==> src/rtl/demux_1_4_behavioral_pkg.sv <==
// Shared select encoding for the registered 1-to-4 demultiplexer.
package demux_1_4_behavioral_pkg;

    localparam logic [1:0] SEL_Y1 = 2'b00;
    localparam logic [1:0] SEL_Y2 = 2'b01;
    localparam logic [1:0] SEL_Y3 = 2'b10;
    localparam logic [1:0] SEL_Y4 = 2'b11;

    function automatic logic [1:0] sel_of(input logic s2, input logic s1);
        return {s2, s1};
    endfunction

endpackage

==> src/rtl/demux_1_4_decode.sv <==
// Combinational next-value decode: routes A to the selected output, zeros elsewhere.
module demux_1_4_decode
    import demux_1_4_behavioral_pkg::*;
#(
    parameter int unsigned WIDTH = 1
) (
    input  logic [1:0]       sel,
    input  logic [WIDTH-1:0] a,
    output logic [WIDTH-1:0] y1_d,
    output logic [WIDTH-1:0] y2_d,
    output logic [WIDTH-1:0] y3_d,
    output logic [WIDTH-1:0] y4_d
);

    always_comb begin
        y1_d = '0;
        y2_d = '0;
        y3_d = '0;
        y4_d = '0;
        // An unknown select falls through to the default, keeping all outputs at 0.
        case (sel)
            SEL_Y1:  y1_d = a;
            SEL_Y2:  y2_d = a;
            SEL_Y3:  y3_d = a;
            SEL_Y4:  y4_d = a;
            default: ;
        endcase
    end

endmodule

==> src/rtl/demux_1_4_behavioral.sv <==
// 1-to-4 demultiplexer with asynchronously reset, registered outputs.
module demux_1_4_behavioral
    import demux_1_4_behavioral_pkg::*;
#(
    parameter int unsigned WIDTH = 1
) (
    input  logic             clk,
    input  logic             rst,
    input  logic             S2,
    input  logic             S1,
    input  logic [WIDTH-1:0] A,
    output logic [WIDTH-1:0] Y1,
    output logic [WIDTH-1:0] Y2,
    output logic [WIDTH-1:0] Y3,
    output logic [WIDTH-1:0] Y4
);

    logic [WIDTH-1:0] y1_d, y2_d, y3_d, y4_d;
    logic [WIDTH-1:0] y1_q, y2_q, y3_q, y4_q;

    demux_1_4_decode #(
        .WIDTH(WIDTH)
    ) u_decode (
        .sel  (sel_of(S2, S1)),
        .a    (A),
        .y1_d (y1_d),
        .y2_d (y2_d),
        .y3_d (y3_d),
        .y4_d (y4_d)
    );

    always_ff @(posedge clk or posedge rst) begin
        if (rst) begin
            y1_q <= '0;
            y2_q <= '0;
            y3_q <= '0;
            y4_q <= '0;
        end else begin
            y1_q <= y1_d;
            y2_q <= y2_d;
            y3_q <= y3_d;
            y4_q <= y4_d;
        end
    end

    assign Y1 = y1_q;
    assign Y2 = y2_q;
    assign Y3 = y3_q;
    assign Y4 = y4_q;

endmodule

==> config.mk <==
export PLATFORM = asap7
export DESIGN_NAME = demux_1_4_behavioral
export DESIGN_NICKNAME = d
export VERILOG_FILES = /design/src/rtl/demux_1_4_behavioral_pkg.sv /design/src/rtl/demux_1_4_decode.sv /design/src/rtl/demux_1_4_behavioral.sv
export SDC_FILE = /design/constraint.sdc
export NUM_CORES = 1
export LEC_CHECK = 0
export ABC_AREA = 1
export BUFFER_PORTS_ARGS = -buffer_cell BUFx2_ASAP7_75t_R
export CAP_MARGIN = 30
export CORE_AREA = 1 1 5.1 5.3
export CORNER = BC
export DETAILED_ROUTE_END_ITERATION = 10
export DIE_AREA = 0 0 6.1 6.3
export PLACE_DENSITY = 0.44
export SYNTH_ARGS = -nofsm -noshare
export SYNTH_HDL_FRONTEND = slang
export SYNTH_SLANG_ARGS = --single-unit
==> constraint.sdc <==
# times in ps, capacitances in fF
create_clock -name clk -period 80 [get_ports clk]
set_input_delay 4 -clock clk [delete_from_list [all_inputs] [get_ports clk]]
set_output_delay 4 -clock clk [all_outputs]
set_load 2 [all_outputs]
==> metrics.md, run 1 <==
| Metric | Value |
|---|---|
| Outcome | finished, violations left |
| Failing checks | setup timing |
| Die span in x | 6.100 µm |
| Post-synthesis adder-cell area fraction | 0 |
| Global-route wire length before repair | between 60 and 70 µm |
| Final WL | 38 µm |
| Filler cell count | 93 |
| Layout Nets | 46 |
| Max VDD drop | 4.732 mV |
| Postcts setup bufs | 0 |
| CTS root buffer | BUFx2 |
| RSZ-0062 raised after global routing | true |
| Most used DFF post-synth | DFFASRHQNx1 |
| CP Launch Type | flop |
| Post-route DRC | 0 |
| Crit Path Max Fanout | 1 |
| Die area | 38.43 µm² |
| Layout area overhead | 94.25% |
| Yosys warns | 1 |
| Final Power | about 0.00016 W |
| CTS max path bufs | 2 |
| Ant diodes | 0 |
| Dominant cell type by area after synthesis | DFFASRHQNx1 |
| Share of cells above drive strength 1 | 0.4872 |
| CP max stage delay | 37 ps |
| Gr ovfl total | 0 |
| Port Buffer Count | 8 |
| Worst-margin pin slew | between 20 and 25 ps |
| Total number of vias | between 150 and 200 |
| Worst path arrival time | 83 ps |
| Simple-Gate Fraction of Synth Area | 0.2601 |
| Crit path cell chain | INVx1 > BUFx3 |
| Post-Syn Area | 2.522 µm² |
| Power Density | 32840 nW/µm² |
| Fin crit share | 1.089 |
| Clock sinks | 4 |
| Fmax | 11.47 GHz |
| # IOs | 9 |
| Post-synth cell types | 7 |
| MaxCap Viol Count | 0 |
| DR vias/cell | between 2 and 3 |
| WHS Endpoint | Y1$_DFF_PP0_ |
| WP buf/inv | 2 |
| DP Worst Slack | 18.51 ps |
| Kind of critical path | reg2out |
| Placed Instances | 59 |
| Core Box Area | 16.40 µm² |
| Vias in the first global route | 208 |
| Hold path depth | 3 |
| Top-area cell type share of the netlist area | 0.6012 |
| Max transition margin | 0.9288 |
| Antenna viol nets, final | 0 |
| CP top delay family | flip-flops |
| Worst hold slack | 5.180 ps |
| Period minus WS final | 87.16 ps |
| CTS Buf Count | 3 |
| Worst Setup Slack, final | -7.158 ps |
| Final Hold Viols | 0 |
| Post-DP HPWL | 30.90 µm |
| Seq/Total Area, Yosys | 0.6012 |
| Placement Rows | 15 |
| Pins Over Slew Limit | 0 |
| HP Class | in2reg |
| CTS H-tree lvls | 1 |
| Leak Pwr | 1.870 nW |
| Pre-Repair DR Iteration Count | 1 |
| Top cells by area, synth | DFFASRHQNx1, INVx1, NOR2x1, NOR3x1, NAND2x2 |
| Global-route usage over all layers | 0.01540 |
| Cells after synthesis | 18 |
| Ys async rst share | 1.000 |
| Synthesized flop and latch total | 4 |
| Largest net degree at the start of global routing | 5 |
| Most common cell in the netlist | INVx1 |
| Reg clk slew, reported paths | 7 ps |
| Largest family of logic cells by synthesized area | simple AND/OR/NAND/NOR gates |
| Starting Density | 0.1538 |
| Fin area | approximately 4.9 µm² |
| CTS tree | built |
| Per-cell routed wire length | 0.5507 µm |
| Critical Path RT | 76 ps |
| FF+latch area | 1.516 µm² |
| Area of the multi-input gates | 0.6561 µm² |
| Post-place instance area | 4.112 µm² |
| Most frequent cells after synthesis | INVx1, DFFASRHQNx1, NOR2x1 |
| Crit end category | primary output |
| Avg Cell Area, Syn | around 0.14 µm² |
| Non-filler cells, final | 69 |
| HP Start | S1 |
| Height of the chip | ~6.3 µm |
| # setup viols final | 4 |
| Compound-Gate Fraction of Synth Area | 0 |
| CP max-delay cell | DFFASRHQNx1 |
| XOR/XNOR Fraction of Synth Area | 0 |
| RePlAce Congestion | approximately 0.46 |
| DRT iter0 DRCs | 0 |
## placed cells by master (no fill, tap or decap), drive strengths merged
master,netlist,routed
TIEHI,1,4
DFFASRHQN,4,4
NOR2,3,3
BUF,0,18
NAND2,2,2
NOR3,1,1
INV,7,7
## area by class of cell
cell class,count,area share
Timing Repair Buffer,15,0.2351
Clock buffer,3,0.04464
Multi-Input combinational cell,6,0.1339
Sequential cell,4,0.3095
Inverter,7,0.06250
Tap cell,30,0.1786
Tie cell,4,0.03571
## flip-flops by register name (all words and copies together) (netlist names)
signal	cells
Y1	1
Y2	1
Y3	1
Y4	1
## metrics by stage
step | util | TNS [ps]
2_1_floorplan | - | 0
6_report | 0.2987 | -27.68
5_1_grt | 0.2987 | -39.80
3_5_place_dp | 0.2507 | 0
4_1_cts | 0.2987 | -29.62
3_3_place_gp | 0.2507 | 0
## where the power goes
group	total (W)	leakage (nW)	internal (W)	switching (W)
clock	0.0000774	0.130	0.0000492	0.0000281
sequential	0.0000520	0.420	0.0000512	0.000000794
combinational	0.0000315	1.32	0.0000154	0.0000161
## worst min-delay path, stage by stage
cell and delay (ps):
BUFx2 10, BUFx2 16, NOR3x1 11
## what timing repair did
| item | 4_1_cts | 5_1_grt |
|---|---|---|
| resized for setup | 4 | 0 |
| endpoints found under the setup margin | 4 | 4 |
| hold endpoints to repair | 8 | 0 |
| hold buffers | 7 | 0 |
## how the worst max path moves through the flow
| stage | start | endpoint | slack, ps | cells after the start |
|---|---|---|---|---|
| floorplan | Y1$_DFF_PP0_ | Y1 | 30 | 1 |
| global placement | Y3$_DFF_PP0_ | Y3 | 18 | 2 |
| detailed placement | Y3$_DFF_PP0_ | Y3 | 19 | 2 |
| CTS | Y3$_DFF_PP0_ | Y3 | -8 | 2 |
| global route | Y1$_DFF_PP0_ | Y1 | -11 | 2 |
| finish | Y1$_DFF_PP0_ | Y1 | -7 | 2 |
## metal layers
layer,wire [µm],vias up,GRT usage
M5,3,0,0.02285
M7,0,-,0
M6,0,0,0
M4,7,3,0.01032
M3,14,11,0.02441
M1,-,85,-
M2,12,80,0.02058
## logic make-up after synthesis
logic type | count (synthesis)
buffers and inverters | 7
flip-flops | 4
other | 1
AND/OR/NAND/NOR | 6
No activity file was read; power rests on OpenSTA's default activity.
==> run 2, diff against run 1 <==
Settings changed: PLACE_DENSITY 0.44 to not set, PLACE_DENSITY_LB_ADDON set to 0.05.
==> metrics.md, run 2 (synthesized netlist as in run 1, its figures left out) <==
| Metric | Value |
|---|---|
| Ant diodes | 0 (unchanged) |
| Pins Over Slew Limit | 0 (unchanged) |
| Worst Setup Slack, final | -7.520 ps (was -7.158 ps) |
| Outcome | finished, violations left (unchanged) |
| Global-route wire length before repair | 68 µm (was 69 µm) |
| Postcts setup bufs | 0 (unchanged) |
| Max VDD drop | 4.390 mV (was 4.732 mV) |
| Commonest non-fill, non-tap cell in the layout | BUFx2 (unchanged) |
| Pre-Repair DR Iteration Count | 1 (unchanged) |
| Kind of critical path | reg2out (unchanged) |
| Fin crit share | 1.094 (was 1.089) |
| Fin area | 4.899 µm² (unchanged) |
| CTS root buffer | BUFx2 (unchanged) |
| WP buf/inv | 2 (unchanged) |
| Height of the chip | 6.300 µm (unchanged) |
| Non-filler cells, final | 69 (unchanged) |
| Core Box Area | 16.40 µm² (unchanged) |
| Die span in x | 6.100 µm (unchanged) |
| Final core occ | 0.2987 (unchanged) |
| Total number of vias | 191 (was 179) |
| Placement Rows | 15 (unchanged) |
| Largest net degree at the start of global routing | 5 (unchanged) |
| Global-route usage over all layers | 0.01733 (was 0.01540) |
| Layout area overhead | 94.25% (unchanged) |
| Post-place instance area | 4.112 µm² (unchanged) |
| Die area | 38.43 µm² (unchanged) |
| # setup viols final | 4 (unchanged) |
| Gr ovfl total | 0 (unchanged) |
| Leak Pwr | 1.870 nW (unchanged) |
| CTS H-tree lvls | 1 (unchanged) |
| Post-route DRC | 0 (unchanged) |
| Power Density | 33040 nW/µm² (was 32840 nW/µm²) |
| RePlAce Congestion | 0.4573 (unchanged) |
| HP Class | in2reg (unchanged) |
| CTS Buf Count | 3 (unchanged) |
| Layout Nets | 46 (unchanged) |
| Crit path cell chain | INVx1 > BUFx3 (unchanged) |
| CP top delay family | flip-flops (unchanged) |
| Clock sinks | 4 (unchanged) |
| Failing checks | setup timing (unchanged) |
| Period minus WS final | 87.52 ps (was 87.16 ps) |
| DRT iter0 DRCs | 0 (unchanged) |
| Placed Instances | 59 (unchanged) |
| Max transition margin | 0.9251 (was 0.9288) |
| Final Hold Viols | 0 (unchanged) |
| Vias in the first global route | 194 (was 208) |
| Per-cell routed wire length | 0.6087 µm (was 0.5507 µm) |
| # IOs | 9 (unchanged) |
| Fmax | 11.43 GHz (was 11.47 GHz) |
| DR vias/cell | 2.768 (was 2.594) |
| Critical Path RT | 76 ps (about the same) |
| RSZ-0062 raised after global routing | true (unchanged) |
| Worst path arrival time | 84 ps (was 83 ps) |
| CP max stage delay | 37 ps (about the same) |
| CP Launch Type | flop (unchanged) |
| Final WL | 42 µm (was 38 µm) |
| Setup_tns | -28.82 ps (was -27.68 ps) |
| CP max-delay cell | DFFASRHQNx1 (unchanged) |
| Worst-margin pin slew | 23.97 ps (was 22.79 ps) |
| Reg clk slew, reported paths | 7 ps (about the same) |
| Port Buffer Count | 8 (unchanged) |
| CTS tree | built (unchanged) |
| Share of cells above drive strength 1 | 0.4872 (unchanged) |
| Crit end category | primary output (unchanged) |
| Most frequent cells in the layout | BUFx2, INVx1, DFFASRHQNx1, TIEHIx1, BUFx3 (unchanged) |
| Crit Path Max Fanout | 1 (unchanged) |
| Antenna viol nets, final | 0 (unchanged) |
| CTS max path bufs | 2 (unchanged) |
| MaxCap Viol Count | 0 (unchanged) |
| Starting Density | 0.1538 (unchanged) |
-- run 2: cell counts in the layout (fill, tap and decap cells not counted) --
No cell type changed its count.
-- run 2: report_power, final --
group | leakage, nW | switching, W | internal (W)
Combinational | 1.32 | 0.0000163 | 0.0000154
Clock | 0.130 | 0.0000290 | 0.0000493
Sequential | 0.420 | 0.000000802 | 0.0000512
-- run 2: area by class of cell --
cell class              count  area, µm²
fillers                    99      11.50
flip-flops and latches      4      1.516
repair buffers             15      1.152
well taps                  30     0.8748
multi-input cells           6     0.6561
inverters                   7     0.3062
clock buffers               3     0.2187
tie cells                   4     0.1750
-- run 2: metrics by stage --
step	power, W	setup slack [ps]	hold WS [ps]
6_report	0.0001619	-7.520	5.717
5_1_grt	0.0001697	-11.13	4.995
4_1_cts	0.0001629	-8.181	5.386
3_5_place_dp	0.00007649	18.17	13.35
2_1_floorplan	0.00006403	29.69	-0.7385
3_3_place_gp	0.00007636	18.69	13.35
-- run 2: path summary, 6_finish.rpt --
kind / to / startpoint / slack, ps / cells past startpoint
max: Y2 / Y2$_DFF_PP0_ / -8 / 2
min: Y1$_DFF_PP0_ / S1 / 6 / 3
max in group asynchronous: Y1$_DFF_PP0_ / rst / 64 / 4
min in group asynchronous: Y2$_DFF_PP0_ / rst / 6 / 4
-- run 2: repair_timing --
action                                 4_1_cts  5_1_grt
hold buffers                                 7        0
endpoints found under the hold margin        8        0
setup endpoints to repair                    4        4
resized for setup                            4        0
-- run 2: metal layers --
| metal | GRT usage | up-vias | routed length, µm |
|---|---|---|---|
| M7 | 0 | - | 0 |
| M4 | 0.01491 | 4 | 8 |
| M6 | 0 | 0 | 0 |
| M3 | 0.02278 | 11 | 16 |
| M2 | 0.01751 | 91 | 11 |
| M5 | 0.03482 | 0 | 5 |
| M1 | - | 85 | - |
